`src/rtl/uart_pkg.sv`:
```
// Shared types and constants for the FIFO-fed UART transmitter.
// Holds the transmitter state encoding, frame data width and default bit period.
package uart_pkg;

  localparam int DATA_BITS            = 8;
  localparam int CLKS_PER_BIT_DEFAULT = 16;

  typedef enum logic [2:0] {
    ST_IDLE  = 3'd0,
    ST_FETCH = 3'd1,
    ST_START = 3'd2,
    ST_DATA  = 3'd3,
    ST_STOP  = 3'd4
  } tx_state_e;

endpackage

```
`src/rtl/fifo_uart_tx_if.sv`:
```
// Read-side handshake between the upstream synchronous FIFO and the UART transmitter.
// master = transmitter (pops), slave = FIFO (supplies empty flag and data).
interface fifo_uart_tx_if;
  import uart_pkg::*;

  logic                 fifo_empty;
  logic [DATA_BITS-1:0] fifo_dout;
  logic                 fifo_rd_en;

  modport master (
    output fifo_rd_en,
    input  fifo_empty,
    input  fifo_dout
  );

  modport slave (
    input  fifo_rd_en,
    output fifo_empty,
    output fifo_dout
  );

endinterface

```
`src/rtl/uart_baud_counter.sv`:
```
// Bit-period timer: counts 0..CLKS_PER_BIT-1 while enabled and flags the last count.
// The owner clears it on every state change so each state starts a fresh period.
module uart_baud_counter #(
  parameter int CLKS_PER_BIT = 16
) (
  input  logic clk,
  input  logic reset,
  input  logic clear,
  input  logic enable,
  output logic bit_done
);

  localparam int                CNT_W = (CLKS_PER_BIT > 1) ? $clog2(CLKS_PER_BIT) : 1;
  localparam logic [CNT_W-1:0] LAST  = CNT_W'(CLKS_PER_BIT - 1);

  logic [CNT_W-1:0] cnt_q;
  logic [CNT_W-1:0] cnt_d;

  // Next count: clear wins over enable
  always_comb begin
    cnt_d = cnt_q;
    if (clear) begin
      cnt_d = '0;
    end else if (enable) begin
      cnt_d = cnt_q + CNT_W'(1);
    end else begin
      cnt_d = cnt_q;
    end
  end

  // Count register
  always_ff @(posedge clk) begin
    if (reset) begin
      cnt_q <= '0;
    end else begin
      cnt_q <= cnt_d;
    end
  end

  assign bit_done = enable && (cnt_q == LAST);

endmodule

```
`src/rtl/fifo_uart_tx.sv`:
```
// 8N1 UART transmitter that pops one byte per frame from an upstream synchronous FIFO.
// Frame sequence: IDLE (pop) -> FETCH (capture) -> START -> 8 x DATA (LSB first) -> STOP.
module fifo_uart_tx
  import uart_pkg::*;
#(
  parameter int CLKS_PER_BIT = CLKS_PER_BIT_DEFAULT
) (
  input  logic                  clk,
  input  logic                  reset,
  input  logic                  tx_en,
  fifo_uart_tx_if.master        fifo,
  output logic                  tx,
  output logic                  busy,
  output logic [15:0]           frames_sent
);

  localparam logic [2:0] LAST_BIT = 3'(DATA_BITS - 1);

  tx_state_e            state_q;
  logic [DATA_BITS-1:0] shift_q;
  logic [2:0]           bit_idx_q;
  logic                 tx_q;
  logic                 busy_q;
  logic [15:0]          frames_q;

  logic rd_en_s;
  logic timing_s;
  logic clear_s;
  logic bit_done_s;

  // Pop request: only from IDLE, and never while reset is held
  always_comb begin
    rd_en_s = 1'b0;
    if ((state_q == ST_IDLE) && tx_en && !fifo.fifo_empty && !reset) begin
      rd_en_s = 1'b1;
    end else begin
      rd_en_s = 1'b0;
    end
  end

  // Baud timer runs only in line-driving states; bit_done also restarts the period
  always_comb begin
    timing_s = (state_q == ST_START) || (state_q == ST_DATA) || (state_q == ST_STOP);
    clear_s  = !timing_s || bit_done_s;
  end

  uart_baud_counter #(
    .CLKS_PER_BIT (CLKS_PER_BIT)
  ) u_baud (
    .clk      (clk),
    .reset    (reset),
    .clear    (clear_s),
    .enable   (timing_s),
    .bit_done (bit_done_s)
  );

  // Frame sequencer with registered line, busy flag and frame counter
  always_ff @(posedge clk) begin
    if (reset) begin
      state_q   <= ST_IDLE;
      shift_q   <= '0;
      bit_idx_q <= 3'd0;
      tx_q      <= 1'b1;
      busy_q    <= 1'b0;
      frames_q  <= 16'd0;
    end else begin
      case (state_q)
        ST_IDLE: begin
          tx_q <= 1'b1;
          if (rd_en_s) begin
            state_q <= ST_FETCH;
            busy_q  <= 1'b1;
          end
        end
        ST_FETCH: begin
          shift_q   <= fifo.fifo_dout;
          bit_idx_q <= 3'd0;
          state_q   <= ST_START;
          tx_q      <= 1'b0;
        end
        ST_START: begin
          if (bit_done_s) begin
            state_q <= ST_DATA;
            tx_q    <= shift_q[0];
          end
        end
        ST_DATA: begin
          if (bit_done_s) begin
            if (bit_idx_q == LAST_BIT) begin
              state_q <= ST_STOP;
              tx_q    <= 1'b1;
            end else begin
              // The line takes the next bit as the shifter moves it into bit 0
              bit_idx_q <= bit_idx_q + 3'd1;
              shift_q   <= {1'b0, shift_q[DATA_BITS-1:1]};
              tx_q      <= shift_q[1];
            end
          end
        end
        ST_STOP: begin
          if (bit_done_s) begin
            state_q  <= ST_IDLE;
            busy_q   <= 1'b0;
            frames_q <= frames_q + 16'd1;
          end
        end
        default: begin
          state_q <= ST_IDLE;
          tx_q    <= 1'b1;
          busy_q  <= 1'b0;
        end
      endcase
    end
  end

  assign fifo.fifo_rd_en = rd_en_s;
  assign tx              = tx_q;
  assign busy            = busy_q;
  assign frames_sent     = frames_q;

endmodule

```
`src/flat_wrapper.sv`:
```
// flat-port wrapper written by rule: the top's interface ports become plain ports
module fifo_uart_tx_flat import uart_pkg::*;
#(
  parameter int CLKS_PER_BIT = CLKS_PER_BIT_DEFAULT
)
  (clk, reset, tx_en, tx, busy, frames_sent, fifo_fifo_rd_en, fifo_fifo_empty, fifo_fifo_dout);
  fifo_uart_tx_if fifo_i ();
  input  logic clk;
  input  logic reset;
  input  logic tx_en;
  output logic tx;
  output logic busy;
  output logic [15:0] frames_sent;
  output wire logic [$bits(fifo_i.fifo_rd_en)-1:0] fifo_fifo_rd_en;
  input wire logic [$bits(fifo_i.fifo_empty)-1:0] fifo_fifo_empty;
  input wire logic [$bits(fifo_i.fifo_dout)-1:0] fifo_fifo_dout;
  assign fifo_fifo_rd_en = fifo_i.fifo_rd_en;
  assign fifo_i.fifo_empty = fifo_fifo_empty;
  assign fifo_i.fifo_dout = fifo_fifo_dout;
  fifo_uart_tx #(.CLKS_PER_BIT(CLKS_PER_BIT)) u_core (.clk(clk), .reset(reset), .tx_en(tx_en), .fifo(fifo_i), .tx(tx), .busy(busy), .frames_sent(frames_sent));
endmodule
```
`config.mk`:
```
export PLATFORM = ihp-sg13g2
export DESIGN_NAME = fifo_uart_tx_flat
export DESIGN_NICKNAME = d
export VERILOG_FILES = /design/src/rtl/uart_pkg.sv /design/src/rtl/fifo_uart_tx_if.sv /design/src/rtl/uart_baud_counter.sv /design/src/rtl/fifo_uart_tx.sv /design/src/flat_wrapper.sv
export SDC_FILE = /design/constraint.sdc
export NUM_CORES = 1
export LEC_CHECK = 0
export BUFFER_PORTS_ARGS = -buffer_cell sg13g2_buf_1
export CAP_MARGIN = 40
export CORE_UTILIZATION = 57
export CTS_CLUSTER_SIZE = 5
export DETAILED_ROUTE_END_ITERATION = 7
export GPL_TIMING_DRIVEN = 0
export PLACE_DENSITY = 0.81
export SETUP_SLACK_MARGIN = 0.5
export SYNTH_ARGS = -nofsm -noshare
export SYNTH_HDL_FRONTEND = slang
export SYNTH_SLANG_ARGS = --single-unit
```
`constraint.sdc`:
```
create_clock -name clk -period 1.59 [get_ports clk]
set_clock_uncertainty 0.05 [all_clocks]
set_input_delay 0.318 -clock clk [delete_from_list [all_inputs] [get_ports clk]]
set_output_delay 0.318 -clock clk [all_outputs]
set_load 0.05 [all_outputs]
```
Word-level counts from Yosys, hierarchy flattened --
Index checks and enable logic that the tools add are counted.
Cells by class: add/subtract/negate cells 3, eq/ne operators 12, muxes and demuxes 20, bitwise operators 2, reduce and logical (&&, ||, !) cells 19
Operator list (number):
- $mux W3 | 7
- $add A16 B1 Y16 const B | 1
- $mux W8 | 2
- $pmux W8 S2 | 1
- $pmux W3 S5 | 1
- $reduce_and A3 Y1 | 3
- $eq A3 B2 Y1 const B | 2
- $eq A3 B3 Y1 const B | 2
- $mux W1 | 6
- $ne A2 B1 Y1 const B | 3
- $ne A2 B2 Y1 const B | 3
- $pmux W3 S2 | 1
- $reduce_and A5 Y1 | 1
- $add A4 B1 Y4 const B | 1
- $eq A4 B4 Y1 const B | 1
- $logic_and A1 B1 Y1 | 4
- $pmux W1 S4 | 1
- $add A3 B1 Y3 const B | 1
- $eq A3 B1 Y1 const B | 1
- $logic_not A1 Y1 | 3
- $logic_not A3 Y1 | 1
- $logic_or A1 B1 Y1 | 3
- $pmux W1 S3 | 1
- $reduce_or A3 Y1 | 1
- 4 further kinds | 5
Word-level totals: bits in registers 36, input port bits 12, output and inout bits 19, word-level logic and storage cells 63

Logic depth before layout (Yosys ltp) --
Gate-level depths: netlist (run 1).
word-level depth 7, gate-level depth with buffers 7, gate-level depth less buffers 4

Modules after synthesis --
From an unflattened synthesis (run 1), not the netlist that was laid out.
Unflattened totals: cell total of the unflattened synthesis 213, area, all modules 3492.7 µm²
Modules (own cells, without submodules):
- fifo_uart_tx | instances 1, cells an instance 196, area an instance 3155.2 µm², sequential area each 1567.6 µm²
- uart_baud_counter | instances 1, cells an instance 17, area an instance 337.5 µm², sequential area each 196.0 µm²

Worst setup path after synthesis (run 1) --
Ideal clock, no wire load.
path kind input -> output, start point input reset, end point output fifo_fifo_rd_en, data arrival time 1.111 ns, required time 1.222 ns, setup slack 0.111 ns, stages 3, buffers on the path 2, cell sequence buf_1 buf_1 nor3_1
On the way: longest elaborated chain between the ends 3
RTL lines:
- start, declared | line flat_wrapper.sv:9 | input logic reset;
- $logic_not A1 Y1 | line fifo_uart_tx.sv:34 | if ((state_q == ST_IDLE) && tx_en && !fifo.fifo_empty && !reset) begin
- $logic_and A1 B1 Y1 | line fifo_uart_tx.sv:34
- $mux W1 | line fifo_uart_tx.sv:34
- end, declared | line flat_wrapper.sv:14 | output wire logic [$bits(fifo_i.fifo_rd_en)-1:0] fifo_fifo_rd_en;
Every way passes these cells.

Worst setup path in the final report (run 1) --
start point register u_core.u_baud.cnt_q[3], end point register u_core.shift_q[1]
On the way: longest elaborated chain between the ends 4
RTL lines:
- start, declared | line uart_baud_counter.sv:16 | logic [CNT_W-1:0] cnt_q;
- start signal, assigned | line uart_baud_counter.sv:36 | cnt_q <= cnt_d;
- $eq A4 B4 Y1 | line uart_baud_counter.sv:40 | assign bit_done = enable && (cnt_q == LAST);
- $logic_and A1 B1 Y1 | line uart_baud_counter.sv:40
- $ne A2 B1 Y1 (no source line)
- $reduce_and A3 Y1 (no source line)
- end signal, assigned | line fifo_uart_tx.sv:76 | shift_q <= fifo.fifo_dout;
- end signal, assigned | line fifo_uart_tx.sv:95 | shift_q <= {1'b0, shift_q[DATA_BITS-1:1]};
- end, declared | line fifo_uart_tx.sv:20 | logic [DATA_BITS-1:0] shift_q;
Every way passes these cells. A chain may end at the register's enable or synchronous reset.

==> impl_summary.log, run 1 <==
INFO  metric run_status = finished, final reports clean
INFO  metric ys.flop_type = sg13g2_dfrbpq_1
INFO  metric cp_slowest_stage_delay = ~200 ps
INFO  metric core.rowCount = 20
INFO  metric setup_violations = 0
INFO  metric rr_endpoint = u_core.shift_q[1]
INFO  metric yosysWarningCount = 1
INFO  metric tap-cell-count = 0
INFO  metric sink_count_of_the_clock_tree = 36
INFO  metric clock_tree.root_cell = sg13g2_buf_4
INFO  metric yosys-top-cells-area = sg13g2_dfrbpq_1 (49%), sg13g2_mux2_1 (8.1%), sg13g2_a21oi_1 (5.1%), sg13g2_nor2_1 (4.5%), sg13g2_nand2_1 (3.4%)
INFO  metric synth_top_area_cell = sg13g2_dfrbpq_1
INFO  metric area_growth = 41.2%
INFO  metric drt_iter0_drc = approximately 220
INFO  metric grt_start_max_net_pins = 9
INFO  metric synthesized_area_divided_by_synthesized_cell_count = approximately 17 um2
INFO  metric die-width = between 100 and 150 um
INFO  metric antenna_left = 0
INFO  metric finalWorstPathRequiredPeriod = 1360 ps
INFO  metric crit_path_cell_trace = nand4_1, buf_4, buf_8, a221oi_1, buf_4, buf_8, buf_16, buf_1, nand2_2, a21oi_1
INFO  metric synth-seq-area-share = between 40% and 50%
INFO  metric design.final.nets = approximately 350
INFO  metric die_height = 114 um
INFO  metric relSlewSlack = slightly below 90%
INFO  metric ctsHoldBuffers = 0
INFO  metric syn_inst = approximately 220
INFO  metric grt_pass1_wl = 11,800 um
INFO  metric tritoncts = built
INFO  metric top_level_ports = 31
INFO  metric worst_slew_pin_slew = roughly 290 ps
INFO  metric core_area = between 0.005 and 0.006 mm2
INFO  metric tcrit_tclk_final = 85.3%
INFO  metric placement.io_buffers = 30
INFO  metric routed-via-count = between 2,000 and 2,500
INFO  metric worst_slack = between 200 and 250 ps
INFO  metric setup.worst_path.class = flip-flop to flip-flop
INFO  metric dp_slack = -119 ps
INFO  metric critPathLaunchType = flip-flop
INFO  metric grt_setup_unrepaired = true
INFO  metric hold_path_depth = 3
INFO  metric setup_tns_final = 0 ps
INFO  metric timing.rr.start = u_core.u_baud.cnt_q[3]
INFO  metric worst_skew_pair.late_latency = between 200 and 250 ps
INFO  metric n_fill_cell = approximately 200
INFO  metric critPathTopFamily = buffers and inverters
INFO  metric post_synth_instance_area = 0.00359 mm2
INFO  metric yosysMostFrequentCell = sg13g2_dfrbpq_1
INFO  metric cts_buffers = 9
INFO  metric detailedRoute.firstPassIterationCount = 4
INFO  metric flop_and_latch_count_out_of_synthesis = 36
INFO  metric post-route-drc-count = 0
INFO  metric hpwl = roughly 4700 um
INFO  metric path_buf_inv = 6
INFO  metric static-leakage-power = 0.0963 uW
INFO  metric synth.lib_cells_used.distinct = 30
INFO  metric synth_top_cells_by_count = sg13g2_dfrbpq_1 (36), sg13g2_nor2_1 (22), sg13g2_a21oi_1 (20)
INFO  metric cts_max_path_buffers = 2
INFO  metric power_dens_cells = just under 400 mW/mm2
INFO  metric hold_path_end = u_core.shift_q[7]
INFO  metric wl_per_cell = between 20 and 30 um
INFO  metric drv_fanout = 0
INFO  metric synth_top_area_share = roughly half
INFO  metric num_antenna_cells = 0
INFO  metric via_count_of_the_first_global_routing_pass = approximately 1,900
INFO  metric vias_per_cell = between 6 and 7
INFO  metric slew_viol_final = 0
INFO  metric gr-total-overflow = 0
INFO  metric drive_above_1_share = between 20% and 30%
INFO  metric ctsHtreeMaxLevel = 3
INFO  metric min-delay-start = fifo_fifo_dout[7]
INFO  metric fin_util = 85.1%
INFO  metric antenna_found_initial = 0
INFO  metric grt.total_usage = 8.31%
INFO  metric initial_core_util = about 60%
INFO  metric gpl.final_weighted_congestion = approximately 0.49
INFO  metric fp.dieArea = about 0.013 mm2
INFO  metric ir_worst_vdd = ~4.5 mV
INFO  metric critPathArrivalTime = ~1400 ps
INFO  metric clkTransAtPathRegs = about 50 ps
INFO  metric clock.fmax = about 740 MHz
INFO  metric critical_path.endpoint_type = flip-flop
INFO  metric timing.critical_path.slowest_stage_cell = sg13g2_dfrbpq_2
INFO  metric ff2ff_setup_slack = 230 ps
INFO  metric timing.critical_path.required = 1630 ps
INFO  metric worst_min_delay_path_class = input pin to flip-flop
INFO  metric timing.critical_path.fanout_max = 2
INFO  metric rr_worst_depth = 10
INFO  metric drv_cap = 0
INFO  metric timing_hold_violations_final = 0
INFO  metric path_depth = 10
INFO  metric finalWirelength = approximately 9000 um
## metal layers
| layer | global-route usage, % | routed length, um | vias up |
|---|---|---|---|
| Metal4 | 0.148 | 717 | 0 |
| Metal5 | 0 | 0 | - |
| Metal2 | 22.0 | 4570 | 929 |
| Metal1 | - | - | 978 |
| Metal3 | 12.2 | 3590 | 122 |
## layout make-up
cell class	count	area (um2)	share of cell area, %
plain buffers	13	252	4.98
clock buffers	12	152	3.01
clock inverters	4	21.8	0.430
inverters	10	54.4	1.07
multi-input cells	157	1740	34.4
flip-flops and latches	36	1790	35.4
tie cells	36	261	5.16
repair buffers	70	791	15.6
## sequential cells by signal, indices dropped and copies added, names as in the netlist
| name | flops |
|---|---|
| u_core.busy | 1 |
| u_core.frames_sent | 16 |
| u_core.bit_idx_q | 3 |
| u_core.tx | 1 |
| u_core.shift_q | 8 |
| u_core.state_q | 3 |
| u_core.u_baud.cnt_q | 4 |
## cell families (layout without fill, tap and decap cells)
kind of cell | Yosys count | count (layout) | share of synthesized area [%]
other cells | 1 | 36 | 0.202
compound gates | 32 | 32 | 8.45
buf+inv | 23 | 109 | 5.26
simple gates | 103 | 103 | 26.4
xor+xnor | 6 | 6 | 2.43
mux | 16 | 16 | 8.09
flops | 36 | 36 | 49.2
## per-stage QoR
stage	instances	instance area, um2	power (uW)	hold slack (ps)
after floorplan	252	3940	1360	215
after global routing	338	5060	2010	217
final	338	5060	1950	236
after global placement	282	4160	1390	234
after CTS	331	4930	1920	210
after detailed placement	293	4240	1400	239
## tightest hold or removal path, delay by kind of cell
kind	cells	cell delay [ps]
AO/OA/AOI/OAI	1	60
buffers and inverters	1	60
AND/OR/NAND/NOR	1	30
## how the worst max path moves through the flow
stage	start	to	slack (ps)
floorplan	tx_en	fifo_fifo_rd_en	460
global placement	reset	fifo_fifo_rd_en	320
detailed placement	u_core.u_baud.cnt_q[1]	u_core.bit_idx_q[1]	-120
CTS	u_core.u_baud.cnt_q[1]	u_core.bit_idx_q[1]	270
global route	u_core.u_baud.cnt_q[1]	u_core.shift_q[1]	160
finish	u_core.u_baud.cnt_q[3]	u_core.shift_q[1]	230
## timing repair
action	4_1_cts	5_1_grt
setup buffers	22	7
resized for setup	50	15
pin swaps	12	7
setup endpoints to repair	31	34
## cell usage in the layout, fill, tap and decap left out, types with 2 or more instances in the layout
cell / netlist / final
sg13g2_buf_1: 8 / 53
sg13g2_a21o_1: 2 / 2
sg13g2_and2_1: 6 / 6
sg13g2_nand3_1: 8 / 8
sg13g2_tiehi: 1 / 36
sg13g2_buf_4: 3 / 15
sg13g2_inv_1: 10 / 14
sg13g2_nand2b_1: 12 / 12
sg13g2_nor4_2: 1 / 5
sg13g2_o21ai_1: 9 / 9
sg13g2_dfrbpq_2: 0 / 15
sg13g2_xnor2_1: 3 / 3
sg13g2_buf_2: 1 / 12
sg13g2_and3_1: 2 / 2
sg13g2_xor2_1: 3 / 3
sg13g2_buf_16: 0 / 6
sg13g2_mux2_1: 16 / 16
sg13g2_a21oi_1: 20 / 18
sg13g2_nor2_1: 22 / 21
sg13g2_nand2_1: 17 / 15
sg13g2_or3_2: 2 / 2
sg13g2_nor3_2: 0 / 6
sg13g2_nand4_1: 7 / 7
sg13g2_nand2_2: 0 / 2
sg13g2_or3_1: 4 / 4
sg13g2_buf_8: 1 / 9
sg13g2_dfrbpq_1: 36 / 21
sg13g2_nor2b_1: 7 / 6
sg13g2_a21oi_2: 0 / 2
## where the power goes
part / switching (uW) / internal [uW] / total, uW
registers: 8.51 / 1250 / 1260
logic: 104 / 116 / 220
clock network: 239 / 236 / 476
total: 352 / 1600 / 1950
(Power assumes the default switching activity.)
==> run 2, diff against run 1 <==
--- a/config.mk
+++ b/config.mk
@@ -11,8 +11,9 @@
 export CTS_CLUSTER_SIZE = 5
 export DETAILED_ROUTE_END_ITERATION = 7
 export GPL_TIMING_DRIVEN = 0
-export PLACE_DENSITY = 0.81
+export PLACE_DENSITY = 0.82
 export SETUP_SLACK_MARGIN = 0.5
 export SYNTH_ARGS = -nofsm -noshare
 export SYNTH_HDL_FRONTEND = slang
+export SYNTH_HIERARCHICAL = 1
 export SYNTH_SLANG_ARGS = --single-unit
==> impl_summary.log, run 2 <==
INFO  metric die-width = 113 um (-0.92%)
INFO  metric violations = negative setup slack
INFO  metric wl_per_cell = 33.0 um (+26%)
INFO  metric syn_inst = 213 (-1.8%)
INFO  metric top_level_ports = 31 (unchanged)
INFO  metric timing.critical_path.fanout_max = 3 (+1)
INFO  metric flop_and_latch_count_out_of_synthesis = 36 (unchanged)
INFO  metric grt_pass1_wl = 15,200 um (+29%)
INFO  metric static-leakage-power = 0.0817 uW (-15%)
INFO  metric finalWirelength = 12,800 um (+44%)
INFO  metric sink_count_of_the_clock_tree = 36 (unchanged)
INFO  metric n_fill_cell = 109 (-46%)
INFO  metric design.final.nets = 397 (+15%)
INFO  metric core_area = 0.00588 mm2 (-1.2%)
INFO  metric fin_util = 94.9% (+9.8 points)
INFO  metric yosysWarningCount = 5 (+4)
INFO  metric cts_max_path_buffers = 2 (unchanged)
INFO  metric tritoncts = built
INFO  metric yosysMostFrequentCell = sg13g2_dfrbpq_1
INFO  metric worst_min_delay_path_class = input pin to flip-flop
INFO  metric yosys-top-cells-area = sg13g2_dfrbpq_1 (50%), sg13g2_o21ai_1 (4.9%), sg13g2_or3_1 (4.0%), sg13g2_a21oi_1 (3.6%), sg13g2_nor2_1 (3.5%)
INFO  metric routed-via-count = 2,691 (+33%)
INFO  metric num_antenna_cells = 0 (unchanged)
INFO  metric clock.fmax = 525 MHz (-29%)
INFO  metric synth_top_area_cell = sg13g2_dfrbpq_1
INFO  metric drv_cap = 0 (unchanged)
INFO  metric clock_tree.root_cell = sg13g2_buf_4
INFO  metric drt_iter0_drc = 296 (+32%)
INFO  metric ctsHtreeMaxLevel = 3 (unchanged)
INFO  metric critPathLaunchType = flip-flop
INFO  metric run_status = finished with violations
INFO  metric gr-total-overflow = 0 (unchanged)
INFO  metric die_height = 113 um (-0.92%)
INFO  metric totalPowerFinal = 1960 uW (+0.42%)
INFO  metric grt_setup_unrepaired = true
INFO  metric critPathArrivalTime = 1970 ps (+570 ps)
INFO  metric synth.lib_cells_used.distinct = 27 (-10%)
INFO  metric antenna_left = 0 (unchanged)
INFO  metric grt_start_max_net_pins = 9 (unchanged)
INFO  metric worst_skew_pair.late_latency = 240 ps (about the same)
INFO  metric power_dens_cells = 351 mW/mm2 (-8.8%)
INFO  metric grt.total_usage = 11.1% (+2.8 points)
INFO  metric setup_violations = 32 (+32)
INFO  metric setup.worst_path.class = flip-flop to flip-flop
INFO  metric gpl.final_weighted_congestion = 0.473 (-2.5%)
INFO  metric vias_per_cell = 6.95 (+16%)
INFO  metric synth_top_area_share = 50.5% (+1.3 points)
INFO  metric hold_ws = 266 ps (+29.2 ps)
INFO  metric clkTransAtPathRegs = 50 ps (about the same)
INFO  metric initial_core_util = 59.4% (-0.86 points)
INFO  metric largest_reg_flops = 16 (unchanged)
INFO  metric dp_slack = -463 ps (-344 ps)
INFO  metric slew_viol_final = 0 (unchanged)
INFO  metric ys.flop_type = sg13g2_dfrbpq_1
INFO  metric relSlewSlack = 89.6% (+1.4 points)
INFO  metric detailedRoute.firstPassIterationCount = 4 (unchanged)
INFO  metric highest_count_cells_in_the_layout_ignoring_fill_and_taps = sg13g2_buf_1 (91), sg13g2_tiehi (36), sg13g2_dfrbpq_1 (33)
INFO  metric tap-cell-count = 0 (unchanged)
INFO  metric synthesized_area_divided_by_synthesized_cell_count = 16.4 um2 (-0.80%)
INFO  metric synth-seq-area-share = 50.5% (+1.3 points)
INFO  metric antenna_found_initial = 0 (unchanged)
INFO  metric timing.critical_path.required = 1650 ps (+20 ps)
INFO  metric ir_worst_vdd = 4.75 mV (+5.5%)
INFO  metric mostFrequentLayoutCell = sg13g2_buf_1
INFO  metric via_count_of_the_first_global_routing_pass = 2,253 (+18%)
INFO  metric worst_slack = -314 ps (-548 ps)
INFO  metric area_growth = 59.7%
INFO  metric critical_path.endpoint_type = flip-flop
INFO  metric hpwl = 4560 um (-2.8%)
INFO  metric tcrit_tclk_final = 120% (+34 points)
INFO  metric drive_above_1_share = 24.0% (+1.2 points)
INFO  metric timing_hold_violations_final = 0 (unchanged)
INFO  metric worst_slew_pin_slew = 260 ps (-34.6 ps)
INFO  metric post_synth_instance_area = 0.00349 mm2 (-2.6%)
INFO  metric synth_top_cells_by_count = sg13g2_dfrbpq_1 (36), sg13g2_o21ai_1 (19), sg13g2_nor2_1 (17)
INFO  metric finalWorstPathRequiredPeriod = 1900 ps (+548 ps)
INFO  metric post-route-drc-count = 0 (unchanged)
INFO  metric drv_fanout = 0 (unchanged)
INFO  metric cts_buffers = 9 (unchanged)
INFO  metric core.rowCount = 20 (unchanged)
INFO  metric fp.dieArea = 0.0128 mm2 (-1.8%)
INFO  metric placement.io_buffers = 30 (unchanged)
==> run 2: changes by cell type after synthesis, moves of 4 or more <==
cell	change
sg13g2_nand2_1	-5
sg13g2_and4_1	+4
sg13g2_or3_1	+7
sg13g2_nand2b_1	-6
sg13g2_mux2_1	-13
sg13g2_nor2_1	-5
sg13g2_xor2_1	+4
sg13g2_o21ai_1	+10
sg13g2_a221oi_1	+7
sg13g2_a21oi_1	-6
==> run 2: kinds of logic after synthesis <==
| logic type | count (synthesis) | share of synthesized area [%] |
|---|---|---|
| DFF | 36 | 50.5 |
| AOI/OAI and AO/OA | 44 | 12.9 |
| other | 2 | 0.416 |
| muxes | 3 | 1.56 |
| xor gates and xnor gates | 10 | 4.16 |
| buffers and inverters | 25 | 4.73 |
| and+or+nand+nor | 93 | 25.7 |
==> run 2: worst max-delay path: stages (launching register included) <==
cell	delay (ps)
sg13g2_dfrbpq_2	200
sg13g2_nor2_2	100
sg13g2_buf_1	110
sg13g2_buf_1	90
sg13g2_buf_1	80
sg13g2_buf_1	70
sg13g2_buf_1	70
sg13g2_buf_1	80
sg13g2_buf_1	90
sg13g2_buf_1	70
sg13g2_buf_2	80
sg13g2_nand4_1	200
sg13g2_buf_2	160
sg13g2_nor4_2	140
sg13g2_mux2_1	200
==> run 2: worst paths after layout <==
check,start,to,slack (ps),depth (start not counted)
setup / recovery,u_core/state_q[1],u_core/frames_sent[15],-310,14
hold / removal,fifo_fifo_dout[3],u_core/shift_q[3],270,3
setup reg to reg,u_core/state_q[1],u_core/frames_sent[15],-310,14
hold reg to reg,u_core/shift_q[4],u_core/shift_q[4],270,2
==> run 2: what timing repair did <==
item | in CTS | in global routing
resized for setup | 49 | 58
setup endpoints to repair | 37 | 46
setup buffers | 66 | 20
hold buffers | 0 | 0
cloned | 0 | 0
pin swaps | 29 | 15
==> run 2: routing by layer <==
metal | GRT usage (%) | routed length, um | part of all wire (%)
Metal2 | 29.5 | 5650 | 44
Metal3 | 14.4 | 4570 | 36
Metal4 | 2.69 | 2460 | 19
Metal5 | 0 | 86 | 0.67
==> run 2: power by group <==
part           switching (uW)  internal (uW)
combinational             124            104
clock                     262            216
sequential               9.90           1240
total                     395           1560
==> run 2: final cells by class <==
cell class	count	area (um2)	share of cell area, %
clock inverter	4	21.8	0.390
tie	36	261	4.68
inverter	13	83.5	1.50
clock buffer	9	131	2.34
sequential	36	1770	31.7
timing repair buffer	127	1440	25.8
buffer	12	167	2.99
multi-input combinational	150	1700	30.5
==> run 2: per-stage QoR <==
stage / instances / instance area (um2) / setup TNS [ps]
floorplan: 247 / 3830 / -74.5
global placement: 277 / 4040 / -2950
detailed placement: 288 / 4120 / -5610
CTS: 367 / 5070 / 0
global route: 387 / 5580 / -7410
finish: 387 / 5580 / -5660
==> run 3, diff against run 2 <==
--- a/config.mk
+++ b/config.mk
@@ -7,11 +7,12 @@
 export LEC_CHECK = 0
 export BUFFER_PORTS_ARGS = -buffer_cell sg13g2_buf_1
 export CAP_MARGIN = 40
-export CORE_UTILIZATION = 57
+export CORE_UTILIZATION = 51
 export CTS_CLUSTER_SIZE = 5
 export DETAILED_ROUTE_END_ITERATION = 7
 export GPL_TIMING_DRIVEN = 0
-export PLACE_DENSITY = 0.82
+export MAX_ROUTING_LAYER = Metal4
+export PLACE_DENSITY = 0.77
 export SETUP_SLACK_MARGIN = 0.5
 export SYNTH_ARGS = -nofsm -noshare
 export SYNTH_HDL_FRONTEND = slang
==> constraint.sdc (replaced) <==
create_clock -name clk -period 1.53 [get_ports clk]
set_clock_uncertainty 0.05 [all_clocks]
set_input_delay 0.306 -clock clk [delete_from_list [all_inputs] [get_ports clk]]
set_output_delay 0.306 -clock clk [all_outputs]
set_load 0.05 [all_outputs]
==> impl_summary.log, run 3 (synthesized netlist as in run 2, its figures left out) <==
INFO  metric run_status = finished with violations
INFO  metric violations = negative setup slack
INFO  metric slew_viol_final = 0 (unchanged)
INFO  metric critical_path.endpoint_type = flip-flop
INFO  metric area_growth = 50.0%
INFO  metric crit_path_cell_trace = buf_2, buf_8, nand2_2, buf_1, buf_1, buf_1, buf_1, buf_2, buf_1, buf_1, buf_1, buf_1, buf_1, buf_2, buf_1, buf_1, buf_2, a21o_1, a21o_1
INFO  metric die-width = 118 um (+4.0%)
INFO  metric post-route-drc-count = 0 (unchanged)
INFO  metric wl_per_cell = 26.1 um (-21%)
INFO  metric hpwl = 4820 um (+5.6%)
INFO  metric vias_per_cell = 5.99 (-14%)
INFO  metric rr_worst_depth = 19 (+5)
INFO  metric path_depth = 19 (+5)
INFO  metric cts_buffers = 9 (unchanged)
INFO  metric placement.io_buffers = 30 (unchanged)
INFO  metric die_height = 118 um (+4.0%)
INFO  metric finalWirelength = 9780 um (-23%)
INFO  metric path_buf_inv = 16 (+6)
INFO  metric cpMostUsedCell = sg13g2_buf_1
INFO  metric critPathTopFamily = buffers and inverters
INFO  metric critPathLaunchType = flip-flop
INFO  metric grt_setup_unrepaired = true
INFO  metric clock.fmax = 533 MHz (+1.4%)
INFO  metric antenna_left = 0 (unchanged)
INFO  metric metal4_wirelength = 1460 um (-41%)
INFO  metric setup.worst_path.class = flip-flop to flip-flop
INFO  metric hold_path_depth = 3 (unchanged)
INFO  metric hold_ws = 254 ps (-11.4 ps)
INFO  metric sink_count_of_the_clock_tree = 36 (unchanged)
INFO  metric design.final.nets = 385 (-3.0%)
INFO  metric detail_route.wirelength.metal2 = 4680 um (-17%)
INFO  metric timing.critical_path.slowest_stage_cell = sg13g2_dfrbpq_2
INFO  metric core_area = 0.00652 mm2 (+11%)
INFO  metric cp_slowest_stage_delay = 210 ps (about the same)
INFO  metric clkTransAtPathRegs = 40 ps (about the same)
INFO  metric via_count_of_the_first_global_routing_pass = 2,097 (-6.9%)
INFO  metric timing_hold_violations_final = 0 (unchanged)
INFO  metric timing.critical_path.required = 1590 ps (-60 ps)
INFO  metric antenna_found_initial = 0 (unchanged)
INFO  metric setup_violations = 34 (+6.3%)
INFO  metric worst_slew_pin_slew = 232 ps (-27.6 ps)
INFO  metric finalWorstPathRequiredPeriod = 1880 ps (-26.8 ps)
INFO  metric gr-total-overflow = 0 (unchanged)
INFO  metric drt_iter0_drc = 213 (-28%)
INFO  metric power_dens_cells = 376 mW/mm2 (+6.9%)
INFO  metric largest_reg_flops = 16 (unchanged)
INFO  metric clock_tree.root_cell = sg13g2_buf_4
INFO  metric tritoncts = built
INFO  metric ir_worst_vdd = 5.59 mV (+18%)
INFO  metric num_antenna_cells = 0 (unchanged)
INFO  metric routed-wl-metal3 = 3640 um (-20%)
INFO  metric tcrit_tclk_final = 123% (+2.9 points)
INFO  metric top_level_ports = 31 (unchanged)
INFO  metric grt.total_usage = 11.7% (+0.62 points)
INFO  metric mostFrequentLayoutCell = sg13g2_buf_1
INFO  metric worst_min_delay_path_class = input pin to flip-flop
INFO  metric drv_cap = 0 (unchanged)
INFO  metric ctsHoldBuffers = 0 (unchanged)
INFO  metric ctsHtreeMaxLevel = 3 (unchanged)
INFO  metric tap-cell-count = 0 (unchanged)
INFO  metric grt_pass1_wl = 12,800 um (-15%)
INFO  metric worst_slack = -347 ps (-33.2 ps)
INFO  metric relSlewSlack = 90.7% (+1.1 points)
INFO  metric highest_count_cells_in_the_layout_ignoring_fill_and_taps = sg13g2_buf_1 (81), sg13g2_tiehi (36), sg13g2_dfrbpq_1 (30)
INFO  metric dp_slack = -640 ps (-177 ps)
INFO  metric timing.critical_path.fanout_max = 8 (+5)
INFO  metric static-leakage-power = 0.122 uW (+50%)
INFO  metric critPathArrivalTime = 1940 ps (-30 ps)
INFO  metric drv_fanout = 0 (unchanged)
INFO  metric fin_util = 80.4% (-14 points)
INFO  metric routed-via-count = 2,248 (-16%)
INFO  metric initial_core_util = 53.6% (-5.8 points)
INFO  metric gpl.final_weighted_congestion = 0.594 (+26%)
INFO  metric cts_max_path_buffers = 2 (unchanged)
INFO  metric detailedRoute.firstPassIterationCount = 5 (+1)
INFO  metric drive_above_1_share = 22.7% (-1.4 points)
INFO  metric worst_skew_pair.late_latency = 230 ps (about the same)
INFO  metric fp.dieArea = 0.0139 mm2 (+8.1%)
INFO  metric core.rowCount = 21 (+5.0%)
INFO  metric grt_start_max_net_pins = 9 (unchanged)
[run 3: cell count changes in the layout (fill, tap and decap cells not counted), sizes merged]
cell | previous run | this run
buf | 148 | 136
[run 3: repair_timing]
action	4_1_cts	5_1_grt
setup buffers	55	19
pin swaps	23	13
setup endpoints to repair	46	51
gates resized for setup	40	47
[run 3: power breakdown]
group	switching (uW)	total (uW)	internal, uW
sequential	9.02	1300	1300
combinational	109	204	95.3
clock	236	459	224
total	353	1970	1610
[run 3: path summary, 6_finish.rpt]
kind | start | end | slack, ps
worst max-delay path | u_core/state_q[2] | u_core/tx | -350
worst min-delay path | fifo_fifo_dout[4] | u_core/shift_q[4] | 250
worst max register to register | u_core/state_q[2] | u_core/tx | -350
worst min register to register | u_core/shift_q[4] | u_core/shift_q[4] | 260
[run 3: per-stage QoR]
step	total power, uW	std cells	TNS (ps)	area (um2)
6_report	1970	375	-6210	5240
5_1_grt	2030	375	-9600	5240
4_1_cts	1920	356	-1760	4870
3_5_place_dp	1430	288	-10090	4120
3_3_place_gp	1430	277	-4430	4040
2_1_floorplan	1400	247	-556	3830
[run 3: layer usage]
layer	vias up	GRT usage [%]	part of all wire (%)
Metal3	175	11.2	37
Metal4	0	1.54	15
Metal2	1006	22.5	48
Metal5	-	-	0
Metal1	1067	-	-
[run 3: final cells by class]
cell class	instances	area, um2
fill	246	1280
multi-input combinational	150	1650
clock buffer	9	131
buffer	12	167
timing repair buffer	115	1160
inverter	13	72.6
tie	36	261
clock inverter	4	21.8
sequential	36	1770
[run 3: worst min-delay path, cell delays in order]
cell             delay [ps]
sg13g2_buf_1             50
sg13g2_o21ai_1           80
sg13g2_a221oi_1          50
